[config.mk]
export PLATFORM = ihp-sg13g2
export DESIGN_NAME = univ_shift_reg
export DESIGN_NICKNAME = d
export VERILOG_FILES = /design/src/rtl/usr_pkg.sv /design/src/rtl/usr_next_val.sv /design/src/rtl/univ_shift_reg.sv
export SDC_FILE = /design/constraint.sdc
export NUM_CORES = 1
export LEC_CHECK = 0
export BUFFER_PORTS_ARGS = -buffer_cell sg13g2_buf_2
export CAP_MARGIN = 5
export CORE_MARGIN = 20
export CORE_UTILIZATION = 35
export DETAILED_ROUTE_END_ITERATION = 6
export PLACE_DENSITY_LB_ADDON = 0.25
export RECOVER_POWER = 100
export SYNTH_ARGS = -nofsm -noshare
export SYNTH_HDL_FRONTEND = slang
export SYNTH_HIERARCHICAL = 1
export SYNTH_SLANG_ARGS = --single-unit
export TNS_END_PERCENT = 20
[constraint.sdc]
create_clock -name i_clk -period 2.31 [get_ports i_clk]
set_input_delay 0.3465 -clock i_clk [delete_from_list [all_inputs] [get_ports i_clk]]
set_output_delay 0.3465 -clock i_clk [all_outputs]
set_load 0.05 [all_outputs]
[src/rtl/usr_pkg.sv]
// Shared types for the universal shift register: operating modes,
// sequencer states and the raw 3-bit mode encodings used when driving i_mode.
package usr_pkg;

    typedef enum logic [2:0] {
        MODE_HOLD = 3'd0,
        MODE_LOAD = 3'd1,
        MODE_SHL  = 3'd2,
        MODE_SHR  = 3'd3,
        MODE_ROL  = 3'd4,
        MODE_ROR  = 3'd5,
        MODE_SHLN = 3'd6,
        MODE_RSVD = 3'd7
    } mode_e;

    typedef enum logic {
        ST_IDLE     = 1'b0,
        ST_SHIFTING = 1'b1
    } state_e;

    localparam logic [2:0] MODE_ENC_HOLD = 3'd0;
    localparam logic [2:0] MODE_ENC_LOAD = 3'd1;
    localparam logic [2:0] MODE_ENC_SHL  = 3'd2;
    localparam logic [2:0] MODE_ENC_SHR  = 3'd3;
    localparam logic [2:0] MODE_ENC_ROL  = 3'd4;
    localparam logic [2:0] MODE_ENC_ROR  = 3'd5;
    localparam logic [2:0] MODE_ENC_SHLN = 3'd6;
    localparam logic [2:0] MODE_ENC_RSVD = 3'd7;

endpackage

[src/rtl/usr_next_val.sv]
// Combinational next-value datapath for the universal shift register.
// The caller resolves enable, sequencing and clear; this block only applies
// the effective single-step operation to the current contents.
module usr_next_val
    import usr_pkg::*;
#(
    parameter int WIDTH = 8
) (
    input  logic [WIDTH-1:0] i_q,
    input  logic [WIDTH-1:0] i_d,
    input  logic             i_sin_l,
    input  logic             i_sin_r,
    input  mode_e            i_mode,
    output logic [WIDTH-1:0] o_q_next
);

    // Select the next register value for the effective mode; anything else holds.
    always_comb begin
        o_q_next = i_q;
        case (i_mode)
            MODE_LOAD: o_q_next = i_d;
            MODE_SHL:  o_q_next = {i_q[WIDTH-2:0], i_sin_l};
            MODE_SHR:  o_q_next = {i_sin_r, i_q[WIDTH-1:1]};
            MODE_ROL:  o_q_next = {i_q[WIDTH-2:0], i_q[WIDTH-1]};
            MODE_ROR:  o_q_next = {i_q[0], i_q[WIDTH-1:1]};
            default:   o_q_next = i_q;
        endcase
    end

endmodule

[src/rtl/univ_shift_reg.sv]
// WIDTH-bit universal register: hold, load, shift/rotate left/right and a
// multi-cycle shift-left-by-N sequence with busy/done handshake.
// Optional even-parity output enabled by defining UNIV_SHIFT_REG_PARITY_EN.
//
// state       | meaning
// ------------+-----------------------------------------------------------
// ST_IDLE     | accepting single-cycle ops; a SHLN start does its 1st shift
// ST_SHIFTING | SHLN in progress, one SHL per clock, En/Mode/D/Amt ignored
module univ_shift_reg
    import usr_pkg::*;
#(
    parameter int                 WIDTH     = 8,
    parameter logic [WIDTH-1:0]   RESET_VAL = '0,
    parameter int                 AMT_W     = 3
) (
    input  logic             i_clk,
    input  logic             i_reset_n,
    input  logic             i_en,
    input  logic             i_sclr,
    input  logic [2:0]       i_mode,
    input  logic [WIDTH-1:0] i_d,
    input  logic             i_sin_l,
    input  logic             i_sin_r,
    input  logic [AMT_W-1:0] i_amt,
    output logic [WIDTH-1:0] o_q,
    output logic [WIDTH-1:0] o_qbar,
    output logic             o_sout_l,
    output logic             o_sout_r,
    output logic             o_busy,
    output logic             o_done
`ifdef UNIV_SHIFT_REG_PARITY_EN
    ,
    output logic             o_par
`endif
);

    logic [WIDTH-1:0] r_q;
    state_e           r_state;
    logic [AMT_W-1:0] r_cnt;
    logic             r_done;

    state_e           w_state_next;
    logic [AMT_W-1:0] w_cnt_next;
    logic             w_done_next;
    mode_e            w_mode_eff;
    logic [WIDTH-1:0] w_q_step;
    logic [WIDTH-1:0] w_q_next;

    // r_cnt holds the shifts still to go after the current edge, so the start
    // edge stores Amt-1 and the sequence ends on the edge that sees r_cnt==1.
    always_comb begin
        w_state_next = r_state;
        w_cnt_next   = r_cnt;
        w_done_next  = 1'b0;
        w_mode_eff   = MODE_HOLD;
        if (i_sclr) begin
            w_state_next = ST_IDLE;
            w_cnt_next   = '0;
        end else begin
            case (r_state)
                ST_IDLE: begin
                    if (i_en) begin
                        case (mode_e'(i_mode))
                            MODE_LOAD, MODE_SHL, MODE_SHR, MODE_ROL, MODE_ROR:
                                w_mode_eff = mode_e'(i_mode);
                            MODE_SHLN: begin
                                if (i_amt != '0) begin
                                    w_mode_eff = MODE_SHL;
                                    w_cnt_next = i_amt - AMT_W'(1);
                                    if (i_amt == AMT_W'(1)) begin
                                        w_done_next = 1'b1;
                                    end else begin
                                        w_state_next = ST_SHIFTING;
                                    end
                                end
                            end
                            default: w_mode_eff = MODE_HOLD;
                        endcase
                    end
                end
                ST_SHIFTING: begin
                    w_mode_eff = MODE_SHL;
                    w_cnt_next = r_cnt - AMT_W'(1);
                    if (r_cnt == AMT_W'(1)) begin
                        w_done_next  = 1'b1;
                        w_state_next = ST_IDLE;
                    end
                end
                default: w_state_next = ST_IDLE;
            endcase
        end
    end

    usr_next_val #(
        .WIDTH (WIDTH)
    ) u_next_val (
        .i_q      (r_q),
        .i_d      (i_d),
        .i_sin_l  (i_sin_l),
        .i_sin_r  (i_sin_r),
        .i_mode   (w_mode_eff),
        .o_q_next (w_q_step)
    );

    assign w_q_next = i_sclr ? RESET_VAL : w_q_step;

    // Sequencer state, remaining count and done pulse.
    always_ff @(posedge i_clk or negedge i_reset_n) begin
        if (!i_reset_n) begin
            r_state <= ST_IDLE;
            r_cnt   <= '0;
            r_done  <= 1'b0;
        end else begin
            r_state <= w_state_next;
            r_cnt   <= w_cnt_next;
            r_done  <= w_done_next;
        end
    end

    // Register contents.
    always_ff @(posedge i_clk or negedge i_reset_n) begin
        if (!i_reset_n) begin
            r_q <= RESET_VAL;
        end else begin
            r_q <= w_q_next;
        end
    end

`ifdef UNIV_SHIFT_REG_PARITY_EN
    logic r_par;

    // Parity is computed from the next value so it never lags Q.
    always_ff @(posedge i_clk or negedge i_reset_n) begin
        if (!i_reset_n) begin
            r_par <= ^RESET_VAL;
        end else begin
            r_par <= ^w_q_next;
        end
    end

    assign o_par = r_par;
`endif

    assign o_q      = r_q;
    assign o_qbar   = ~r_q;
    assign o_sout_l = r_q[WIDTH-1];
    assign o_sout_r = r_q[0];
    assign o_busy   = (r_state == ST_SHIFTING);
    assign o_done   = r_done;

endmodule
==> metrics.log, run 1 <==
INFO  metric path_delay_family = simple AND/OR/NAND/NOR gates
INFO  metric drt_pre_antenna_iters = 4
INFO  metric antenna_cells_inserted = 0
INFO  metric portBuffers = 39
INFO  metric power.ir.vdd_worst = 0.7987 mV
INFO  metric grt_pass1_vias = 1205
INFO  metric worstHoldStart = i_sclr
INFO  metric power_density = 232.7 nW/um^2
INFO  metric overflow = 0
INFO  metric clkSinkCount = 13
INFO  metric grt_first_pass_wirelength = 7.761 mm
INFO  metric synthesis.area_per_instance = 14.28 sq um
INFO  metric timing.critical_path.cells = buf_1, nand2b_1, nor3_1, nor2_1, nor2_1, buf_1, inv_1, nor2_1, a221oi_1, nor2b_1
INFO  metric routed_via_density = 6.056
INFO  metric result_of_the_run = complete, no violations
INFO  metric crit_top_cell = nor2_1
INFO  metric post-route-drc-count = 0
INFO  metric routedWlPerCell = 24.92 um
INFO  metric grt_setup_unrepaired = no
INFO  metric timing.reg2reg.worst_path_depth = 7
INFO  metric total_routing_resource_utilization_after_global_routing = 4.884%
INFO  metric delay_contributed_by_the_slowest_stage_of_the_critical_path = 0.22 ns
INFO  metric placedCellCount = 193
INFO  metric transition_at_the_pin_with_the_smallest_max_transition_slack = 0.2437 ns
INFO  metric boundary_pin_count = 40
INFO  metric fanout_violations = 0
INFO  metric report.power.total = 569.5 uW
INFO  metric tapCellCount = 0
INFO  metric tritoncts = built
INFO  metric initial_utilization = 36.95%
INFO  metric nNetsFinal = 218
INFO  metric mappedNetlistNets = 174
INFO  metric critPathBufInv = 3
INFO  metric layout.cells.non_filler = 197
INFO  metric core_area = 5951 sq um
INFO  metric dpl.hpwl = 3.886 mm
INFO  metric path_clk_slew = 0.05 ns
INFO  metric library_cells_used_by_synthesis = 31
INFO  metric cts_post_setup_buffers_inserted = 0
INFO  metric report.final.setup_viol = 0
INFO  metric std_cell_rows = 20
INFO  metric die_area = 14220 sq um
INFO  metric max_clock_skew = 0.006916 ns
INFO  metric wl = 4.909 mm
INFO  metric endpoint_kind = flop
INFO  metric cts.path.max_buffers = 2
INFO  metric count_of_synthesis_stage_warnings_from_yosys = 4
INFO  metric worst-setup-path-type = in -> reg
INFO  metric clock_tree.htree_level_count = 1
INFO  metric hold_viol_final = 0
INFO  metric worst_setup_path_start_kind = primary input
INFO  metric worstHoldPathType = in -> reg
INFO  metric fmax = 0.6080 GHz
INFO  metric num_vias = 1193
INFO  metric power_leakage = 0.2219 uW
INFO  metric tns = 0 ns
INFO  metric r2r_setup_slk = 0.78 ns
INFO  metric worst_skew_pair.late_latency = 0.18 ns
INFO  metric gpl.final_weighted_congestion = 0.5281
INFO  metric yosys_most_used_dff = dfrbpq_1
INFO  metric cts-buffers-inserted = 3
INFO  metric fillerInstances = 411
INFO  metric synth.yosys.seq_area_share = 28.96%
INFO  metric chipHeight = 119.3 um
INFO  metric post_cts.resized_instances = 0
INFO  metric postSynthCellCount = 154
INFO  metric timing.slew.headroom = 90.28%
INFO  metric critical_path.slowest_cell = nor3_1
INFO  metric final_number_of_max_transition_violations = 0
INFO  metric fp.dieW = 119.3 um
INFO  metric critical_path_required = 2.38 ns
INFO  metric number_of_buffers_inserted_by_hold_repair_at_cts = 0
INFO  metric antenna_found_initial = 0
INFO  metric layout.core_utilization = 41.13%
INFO  metric ys_ff_latch = 13
INFO  metric final.hold.worst_slack = 0.3531 ns
INFO  metric holdPathStages = 2
INFO  metric worstReg2RegStart = o_busy
INFO  metric ant_nets = 0
INFO  metric syn_area = 2199 sq um
INFO  metric whs_endpoint = r_cnt[0]
INFO  metric share_of_the_clock_period_used_by_the_worst_path_after_layout = 71.20%
INFO  metric pin_count_of_the_biggest_net_entering_global_routing = 9
INFO  metric timing.critical_path.fanout_max = 6
INFO  metric worst_r2r_endpoint = o_q[2]
INFO  metric detail_route.iter0.violations = 82
INFO  metric area_delta_synth_final = 11.30%
INFO  metric fin_crit = 1.645 ns
INFO  metric worst-endpoint-arrival = 1.71 ns
INFO  metric max_cap_violations = 0
INFO  metric root_buffer = buf_4
INFO  metric layout-drive-gt1-share = 14.21%
-- cells by family after synthesis --
kind of cell | Yosys count | share of synthesized area, %
AND/OR/NAND/NOR | 65 | 29.70
AO/OA/AOI/OAI | 37 | 17.99
buffers and inverters | 24 | 11.30
multiplexers | 13 | 10.73
flip-flops | 13 | 28.96
XOR/XNOR | 2 | 1.320
-- cells in the final DEF, fill, tap and decap left out, types with 2 or more instances in the layout --
cell type | Yosys | routed
buf_1 | 3 | 33
nor2b_1 | 18 | 18
buf_2 | 1 | 17
inv_1 | 13 | 14
o21ai_1 | 14 | 14
nor2_1 | 13 | 14
mux2_1 | 13 | 13
dfrbpq_1 | 13 | 13
a21oi_1 | 11 | 11
a221oi_1 | 9 | 9
nand3b_1 | 6 | 6
and2_1 | 4 | 4
and3_1 | 4 | 4
nor3_1 | 2 | 3
a21o_1 | 3 | 3
buf_4 | 2 | 3
nand2b_1 | 1 | 2
nor4_1 | 2 | 2
xnor2_1 | 2 | 2
nor2b_2 | 2 | 2
nor2_2 | 3 | 2
-- sequential cells by signal (all words and copies together) (netlist names) --
signal and cells:
o_busy 1, o_done 1, o_q 8, r_cnt 3
-- Yosys cell counts (all sizes together) (3+ instances only) --
library cell | number | area share, %
nor2b | 20 | 8.6
inv | 13 | 3.2
a21o | 3 | 1.7
a21oi | 11 | 4.5
nor2 | 16 | 5.8
buf | 11 | 8.1
dfrbpq | 13 | 29
nor3 | 4 | 2.3
mux2 | 13 | 11
a221oi | 9 | 5.9
nand3b | 6 | 3.5
and2 | 4 | 1.7
o21ai | 14 | 5.8
and3 | 4 | 2.3
-- stage by stage --
step                setup WS (ns)  instance area [sq um]
floorplan                  0.9877                   2199
detailed placement         0.5780                   2455
finish                     0.6653                   2448
global route               0.5049                   2448
global placement           0.5736                   2455
CTS                        0.7789                   2504
-- final cells by class --
cell class / count / area (sq um) / share of cell area [%]
sequential: 13 / 636.9 / 26.02
multi-input combinational: 117 / 1297 / 53.00
clock buffer: 3 / 43.55 / 1.779
clock inverter: 1 / 5.443 / 0.2224
timing repair buffer: 50 / 393.7 / 16.09
inverter: 13 / 70.76 / 2.891
-- power by group --
| group | switching (uW) | internal (uW) |
|---|---|---|
| registers | 13.8 | 319 |
| clock network | 52.6 | 49.4 |
| logic | 79.9 | 54.6 |
-- worst max-delay path by stage --
stage / startpoint / to / slack [ns] / depth (start not counted)
finish: i_mode[2] / o_q[2] / 0.67 / 10
global route: i_mode[2] / o_q[1] / 0.50 / 10
CTS: i_mode[0] / o_q[5] / 0.78 / 10
detailed placement: i_mode[0] / o_q[2] / 0.58 / 10
global placement: i_mode[0] / o_q[5] / 0.57 / 10
floorplan: i_mode[0] / o_q[6] / 0.99 / 8
-- worst register-to-register path, stage by stage (launching register included) --
cell      delay (ns)
dfrbpq_1        0.25
nor2_1          0.16
and4_2          0.25
buf_1           0.17
buf_1           0.20
a21oi_1         0.10
a221oi_1        0.17
nor2b_1         0.12
-- per-layer routing --
metal   vias up  part of all wire [%]  GRT usage (%)  wire length (um)
Metal1      633                     -              -                 -
Metal2      536                    51          12.66              2521
Metal3       24                    46          7.468              2246
Metal4        0                   2.9         0.1021               142
Metal5        -                     0              0                 0
Power figures use the tool's default switching activity.
==> run 2: changes to the inputs <==
--- a/config.mk
+++ b/config.mk
@@ -5,6 +5,7 @@
 export SDC_FILE = /design/constraint.sdc
 export NUM_CORES = 1
 export LEC_CHECK = 0
+export ABC_AREA = 1
 export BUFFER_PORTS_ARGS = -buffer_cell sg13g2_buf_2
 export CAP_MARGIN = 5
 export CORE_MARGIN = 20
==> constraint.sdc (replaced) <==
create_clock -name i_clk -period 1.7 [get_ports i_clk]
set_input_delay 0.255 -clock i_clk [delete_from_list [all_inputs] [get_ports i_clk]]
set_output_delay 0.255 -clock i_clk [all_outputs]
set_load 0.05 [all_outputs]
==> run 2 against run 1 <==
Against the previous run:
- cell count grew 7.6%
- sequential power is 29% higher
- routed wire length shrank 14%
- synthesized cell count is 5.8% higher
- global-route usage shrank 0.17 points
- area after synthesis fell by 15%
- critical path depth increased by 4
- largest cell class unchanged
- die area shrank 9.8%
- critical path type unchanged
- clock-buffer cell count unchanged
- via count down 9.1%
- clock skew fell by 0.0028 ns
==> metrics.log, run 2 <==
INFO  metric path_clk_slew = 0.05 ns
INFO  metric dp_slack = -0.001156 ns
INFO  metric worst_r2r_endpoint = o_q[6]
INFO  metric timing.slew.headroom = 90.33%
INFO  metric worstHoldPathType = in -> reg
INFO  metric r2r_setup_slk = 0.27 ns
INFO  metric hold_viol_final = 0
INFO  metric gpl.final_weighted_congestion = 0.5109
INFO  metric ys_ff_latch = 13
INFO  metric grt_metal2_use = 11.54%
INFO  metric boundary_pin_count = 40
INFO  metric worst-setup-path-type = in -> reg
INFO  metric worst_skew_pair.late_latency = 0.18 ns
INFO  metric max_clock_skew = 0.004075 ns
INFO  metric post_synth_most_frequent_cells = nand2_1, inv_1, nor2_1, nor2b_1, nor3_1
INFO  metric grt.metal4_usage = 0%
INFO  metric pin_count_of_the_biggest_net_entering_global_routing = 9
INFO  metric path_delay_family = simple AND/OR/NAND/NOR gates
INFO  metric routedWlPerCell = 20.00 um
INFO  metric mostFrequentLayoutCells = nand2_1, buf_1, inv_1
INFO  metric postSynthCellCount = 163
INFO  metric post-route-cell-area = 2252 sq um
INFO  metric count_of_synthesis_stage_warnings_from_yosys = 4
INFO  metric post_synth_main_area_contributors = dfrbpq_1, nand2_1, nor2_1
INFO  metric dpl.hpwl = 3.545 mm
INFO  metric p_int = 535.3 uW
INFO  metric fanout_violations = 0
INFO  metric std_cell_rows = 18
INFO  metric power.ir.vdd_worst = 4.599 mV
INFO  metric report.final.setup_viol = 0
INFO  metric p_clk_share = 19.9%
INFO  metric antenna_cells_inserted = 0
INFO  metric tapCellCount = 0
INFO  metric holdPathStages = 2
INFO  metric cts.path.max_buffers = 2
INFO  metric endpoint_kind = flop
INFO  metric mappedNetlistNets = 183
INFO  metric layout-drive-gt1-share = 16.51%
INFO  metric num_vias = 1085
INFO  metric delay_contributed_by_the_slowest_stage_of_the_critical_path = 0.24 ns
INFO  metric max_cap_violations = 0
INFO  metric instance_count_on_the_critical_path = 14
INFO  metric grt_first_pass_wirelength = 6.566 mm
INFO  metric combPwrFrac = 18.0%
INFO  metric fmax = 0.6867 GHz
INFO  metric grt-busiest-layer = Metal2
INFO  metric p_seq_share = 62.1%
INFO  metric critPathCapture = o_q[6]
INFO  metric power_density = 308.1 nW/um^2
INFO  metric synth.yosys.seq_area_share = 33.88%
INFO  metric detail_route.iter0.violations = 28
INFO  metric total_routing_resource_utilization_after_global_routing = 4.716%
INFO  metric ant_nets = 0
INFO  metric critical_path_required = 1.76 ns
INFO  metric max_reg_flops = 8
INFO  metric wl = 4.239 mm
INFO  metric library_cells_used_by_synthesis = 21
INFO  metric fp.dieW = 113.3 um
INFO  metric grtUsagemetal3 = 7.785%
INFO  metric grt_setup_unrepaired = no
INFO  metric cts-buffers-inserted = 3
INFO  metric critical_path.startpoint = i_amt[0]
INFO  metric synthesis.area_per_instance = 11.53 sq um
INFO  metric drt_pre_antenna_iters = 4
INFO  metric commonest_non_fill_non_tap_cell_in_the_layout = nand2_1
INFO  metric swShare = 22.80%
INFO  metric result_of_the_run = complete, no violations
INFO  metric area_delta_synth_final = 19.79%
INFO  metric overflow = 0
INFO  metric final_number_of_max_transition_violations = 0
INFO  metric portBuffers = 39
INFO  metric transition_at_the_pin_with_the_smallest_max_transition_slack = 0.2426 ns
INFO  metric core_area = 4964 sq um
INFO  metric chipHeight = 113.3 um
INFO  metric post-route-drc-count = 0
INFO  metric tritoncts = built
INFO  metric worst_setup_path_start_kind = primary input
INFO  metric die_area = 12830 sq um
INFO  metric switchingPower = 158.2 uW
INFO  metric yosys.cell_count.top_type = nand2_1
INFO  metric grt_pass1_vias = 1072
INFO  metric number_of_buffers_inserted_by_hold_repair_at_cts = 0
INFO  metric timing.critical_path.fanout_max = 7
INFO  metric yosys_most_used_dff = dfrbpq_1
INFO  metric synthDominantAreaCellType = dfrbpq_1
INFO  metric critPathBufInv = 3
INFO  metric fin_ws = 0.2437 ns
INFO  metric syn_area = 1880 sq um
INFO  metric routed_via_density = 5.118
INFO  metric share_of_the_clock_period_used_by_the_worst_path_after_layout = 85.67%
INFO  metric postPlaceCellArea = 2215 sq um
INFO  metric initial_utilization = 37.87%
INFO  metric nNetsFinal = 233
INFO  metric root_buffer = buf_4
INFO  metric worst-endpoint-arrival = 1.51 ns
INFO  metric timing.reg2reg.worst_path_depth = 11
INFO  metric worstReg2RegStart = o_busy
INFO  metric clkSinkCount = 13
INFO  metric antenna_found_initial = 0
INFO  metric clock_tree.htree_level_count = 1
INFO  metric power_leakage = 0.1724 uW
INFO  metric fin_crit = 1.456 ns
INFO  metric critical_path.slowest_cell = nor2_1
INFO  metric synthDominantCellAreaShare = 33.88%
INFO  metric timing.critical_path.cells = buf_2, nor2_2, nand2_2, nand2_2, a21oi_2, inv_2, nand2_1, inv_1, nand2_1, nor2_1, nand2_1, nor2b_1, nand2_1, nor2b_1
INFO  metric crit_top_cell = nand2_1
## run 2: kinds of logic (layout without fill, tap and decap cells)
family | count (synthesis) | count (layout) | synth area share (%)
and+or+nand+nor | 108 | 108 | 48.26
xor gates and xnor gates | 3 | 3 | 2.317
DFF | 13 | 13 | 33.88
AOI/OAI and AO/OA | 5 | 5 | 2.797
buffers and inverters | 34 | 83 | 12.74
## run 2: final cells by class
class                   instances  area, sq um
clock inverters                 1        5.443
inverters                      29        163.3
clock buffers                   3        43.55
fillers                       347         2713
multi-input cells             116         1007
repair buffers                 50        395.5
flip-flops and latches         13        636.9
## run 2: power by group through the flow
stage	clock network, uW	logic (uW)	registers, uW
6_report	138	125	430
5_1_grt	153	137	431
4_1_cts	142	128	431
3_5_place_dp	0	128	437
3_3_place_gp	0	125	437
2_1_floorplan	0	72.9	448
## run 2: worst register-to-register path, stage delays in order (launching register included)
cell and delay, ns:
dfrbpq_1 0.22, inv_2 0.09, a21oi_2 0.11, inv_2 0.05, nand2_1 0.11, inv_1 0.08, nand2_1 0.12, nor2_1 0.24
nand2_1 0.09, nor2b_1 0.09, nand2_1 0.04, nor2b_1 0.09
## run 2: routing by layer
metal   share of wire [%]  wire length [um]
Metal5                  0                 0
Metal3                 45              1927
Metal4               0.97                41
Metal2                 54              2270
## run 2: worst min-delay path by stage
stage | start | to
floorplan | r_cnt[2] | r_cnt[2]
global placement | r_cnt[2] | r_cnt[2]
detailed placement | r_cnt[2] | r_cnt[2]
CTS | i_sclr | o_done
global route | i_sclr | o_done
finish | i_sclr | o_done
## run 2: repair_timing
action / 4_1_cts / 5_1_grt
setup buffers: 0 / 3
endpoints found under the setup margin: 0 / 1
hold endpoints to repair: 0 / 0
resized for setup: 0 / 1
## run 2: through the flow
step           util, %  setup TNS [ns]  total power [uW]  hold slack (ns)  instances
6_report         45.36               0             693.7           0.2332        212
5_1_grt          45.36               0             720.8           0.2425        212
4_1_cts          45.61               0             700.6           0.2324        209
3_5_place_dp     44.63       -0.001156             564.5           0.2898        205
3_3_place_gp     44.63               0             561.9           0.2861        205
2_1_floorplan        -               0             521.1           0.2699        163
==> run 3: changes to the inputs <==
--- a/config.mk
+++ b/config.mk
@@ -8,13 +8,14 @@
 export ABC_AREA = 1
 export BUFFER_PORTS_ARGS = -buffer_cell sg13g2_buf_2
 export CAP_MARGIN = 5
+export CELL_PAD_IN_SITES_DETAIL_PLACEMENT = 2
+export CELL_PAD_IN_SITES_GLOBAL_PLACEMENT = 2
 export CORE_MARGIN = 20
-export CORE_UTILIZATION = 35
+export CORE_UTILIZATION = 28
 export DETAILED_ROUTE_END_ITERATION = 6
 export PLACE_DENSITY_LB_ADDON = 0.25
 export RECOVER_POWER = 100
 export SYNTH_ARGS = -nofsm -noshare
 export SYNTH_HDL_FRONTEND = slang
-export SYNTH_HIERARCHICAL = 1
 export SYNTH_SLANG_ARGS = --single-unit
 export TNS_END_PERCENT = 20
==> run 3 against run 2 <==
Against the previous run:
- global-route usage grew 0.30 points
- sequential power grew 7.2%
- clock skew shrank 0.0022 ns
- hold slack gained 0.045 ns
- via count shrank 5.2%
- flip-flop and latch count is the same
- non-clock buffer count shrank 9
- clock-buffer cell count is the same
- critical path type is now reg -> reg
- critical endpoint is now o_q[7]
- largest power group unchanged
==> metrics.log, run 3 <==
INFO  metric synth_mux_area_share = 0%
INFO  metric drt_pre_antenna_iters = 4
INFO  metric fin_crit = 1.412 ns
INFO  metric post-route-drc-count = 0
INFO  metric dominant_combinational_cell_family_by_area_after_synthesis = simple AND/OR/NAND/NOR gates
INFO  metric worst-setup-path-type = reg -> reg
INFO  metric syn_area = 1664 sq um
INFO  metric worstReg2RegStart = o_busy
INFO  metric area_delta_synth_final = 20.94%
INFO  metric tritoncts = built
INFO  metric report.power.total = 795.8 uW
INFO  metric fp.dieW = 117.1 um
INFO  metric power_density = 395.5 nW/um^2
INFO  metric max_reg_flops = 8
INFO  metric antenna_cells_inserted = 0
INFO  metric r2r_setup_slk = 0.29 ns
INFO  metric commonest_non_fill_non_tap_cell_in_the_layout = nand2_1
INFO  metric synth_compound_area_share = 4.689%
INFO  metric timing.critical_path.fanout_max = 7
INFO  metric initial_utilization = 30.16%
INFO  metric grt_pass1_vias = 1107
INFO  metric portBuffers = 39
INFO  metric root_buffer = buf_4
INFO  metric result_of_the_run = complete, no violations
INFO  metric cts.path.max_buffers = 2
INFO  metric report.final.setup_viol = 0
INFO  metric worstHoldPathType = in -> reg
INFO  metric clkSinkCount = 13
INFO  metric fmax = 0.7084 GHz
INFO  metric power.ir.vdd_worst = 4.531 mV
INFO  metric detail_route.iter0.violations = 42
INFO  metric total_routing_resource_utilization_after_global_routing = 5.012%
INFO  metric synth.yosys.seq_area_share = 38.28%
INFO  metric cts_post_setup_buffers_inserted = 0
INFO  metric critical_path_required = 1.77 ns
INFO  metric share_of_the_clock_period_used_by_the_worst_path_after_layout = 83.03%
INFO  metric cts-buffers-inserted = 3
INFO  metric number_of_buffers_inserted_by_hold_repair_at_cts = 0
INFO  metric worst_setup_path_start_kind = flop
INFO  metric critical_path.slowest_cell = dfrbpq_1
INFO  metric synthSimpleGateAreaFrac = 48.85%
INFO  metric max_cap_violations = 0
INFO  metric synthDominantAreaCellType = dfrbpq_1
INFO  metric delay_contributed_by_the_slowest_stage_of_the_critical_path = 0.23 ns
INFO  metric crit_top_cell = nand2_1
INFO  metric antenna_found_initial = 0
INFO  metric whs_endpoint = o_done
INFO  metric hold_viol_final = 0
INFO  metric power_leakage = 0.2167 uW
INFO  metric timing.critical_path.cells = inv_1, nand3_1, nor2_1, nor2_1, nand2_1, nand2_1, nand2_1, nand3_1, nand2_1, nand2_1
INFO  metric holdPathStages = 2
INFO  metric std_cell_rows = 19
INFO  metric worst-endpoint-arrival = 1.48 ns
INFO  metric tapCellCount = 0
INFO  metric post-route-cell-area = 2012 sq um
INFO  metric final_number_of_max_transition_violations = 0
INFO  metric path_clk_slew = 0.05 ns
INFO  metric nNetsFinal = 204
INFO  metric chipHeight = 117.1 um
INFO  metric worstHoldStart = i_sclr
INFO  metric yosys.cell_count.top_type = nand2_1
INFO  metric synthDominantCellAreaShare = 38.28%
INFO  metric routedWlPerCell = 26.75 um
INFO  metric boundary_pin_count = 40
INFO  metric ys_ff_latch = 13
INFO  metric worst_r2r_endpoint = o_q[7]
INFO  metric overflow = 0
INFO  metric postSynthCellCount = 141
INFO  metric timing.slew.headroom = 89.37%
INFO  metric max_clock_skew = 0.001887 ns
INFO  metric synthesis.area_per_instance = 11.80 sq um
INFO  metric tns = 0 ns
INFO  metric gpl.final_weighted_congestion = 0.5124
INFO  metric count_of_synthesis_stage_warnings_from_yosys = 1
INFO  metric num_vias = 1029
INFO  metric core_area = 5516 sq um
INFO  metric wl = 4.895 mm
INFO  metric library_cells_used_by_synthesis = 19
INFO  metric ant_nets = 0
INFO  metric dpl.hpwl = 3.949 mm
INFO  metric grt_first_pass_wirelength = 7.632 mm
INFO  metric routed_via_density = 5.623
INFO  metric layout-drive-gt1-share = 13.66%
INFO  metric post_synth_most_frequent_cells = nand2_1, nand3_1, inv_1, dfrbpq_1, nor2_1
INFO  metric endpoint_kind = flop
INFO  metric clock_tree.htree_level_count = 1
INFO  metric timing.reg2reg.worst_path_depth = 10
INFO  metric synth-xor-area-share = 0.8724%
INFO  metric mostFrequentLayoutCells = nand2_1, buf_1, nand3_1
INFO  metric worst_skew_pair.late_latency = 0.18 ns
INFO  metric post_synth_main_area_contributors = dfrbpq_1, nand2_1, nand3_1
INFO  metric mappedNetlistNets = 161
INFO  metric pin_count_of_the_biggest_net_entering_global_routing = 9
INFO  metric grt_setup_unrepaired = no
INFO  metric die_area = 13710 sq um
INFO  metric transition_at_the_pin_with_the_smallest_max_transition_slack = 0.2666 ns
INFO  metric yosys_most_used_dff = dfrbpq_1
INFO  metric postPlaceCellArea = 2003 sq um
INFO  metric fanout_violations = 0
INFO  metric post_cts.resized_instances = 0
==> run 3: cell type report <==
type,count,area [sq um]
Inverter,17,92.53
Clock buffer,3,43.55
Sequential cell,13,636.9
Multi-Input combinational cell,108,905.4
Fill cell,425,3504
Timing Repair Buffer,41,328.4
Clock inverter,1,5.443
==> run 3: worst max path at each step <==
stage	start	end	slack, ns
after floorplan	o_busy	o_q[0]	0.41
after global placement	i_sclr	o_q[3]	0.28
after detailed placement	i_sclr	o_q[2]	0.24
after CTS	o_busy	o_q[7]	0.28
after global routing	o_busy	o_q[7]	0.07
final	o_busy	o_q[7]	0.29
==> run 3: stage by stage <==
step	worst slack (ns)	hold slack [ns]	cells	util [%]
after global routing	0.06545	0.2845	183	36.48
after detailed placement	0.2385	0.3155	179	36.32
after global placement	0.2796	0.3068	179	36.32
after floorplan	0.4105	0.2830	141	-
final	0.2884	0.2785	183	36.48
after CTS	0.2836	0.2688	183	37.20
==> run 3: critical path: cells and delay by family (launching register included) <==
family / cells / cell delay [ns]
buffers and inverters: 1 / 0.14
and+or+nand+nor: 9 / 0.93
DFF: 1 / 0.23
==> run 3: where the power goes <==
group	switching, uW	internal [uW]
sequential	19.1	442
clock	74.5	67.1
combinational	142	50.5
total	236	560
==> run 3: cells by family (layout without fill, tap and decap cells) <==
kind of cell           Yosys count  in the layout
AND/OR/NAND/NOR                 99             99
AO/OA/AOI/OAI                    8              8
flip-flops                      13             13
XOR/XNOR                         1              1
buffers and inverters           20             62
==> run 3: per-layer routing <==
layer	part of all wire, %	up-vias	routed length (um)	global-route usage [%]
Metal5	0	-	0	0
Metal4	0.53	0	26	0
Metal3	46	8	2273	8.176
Metal2	53	477	2595	12.39
Metal1	-	544	-	-
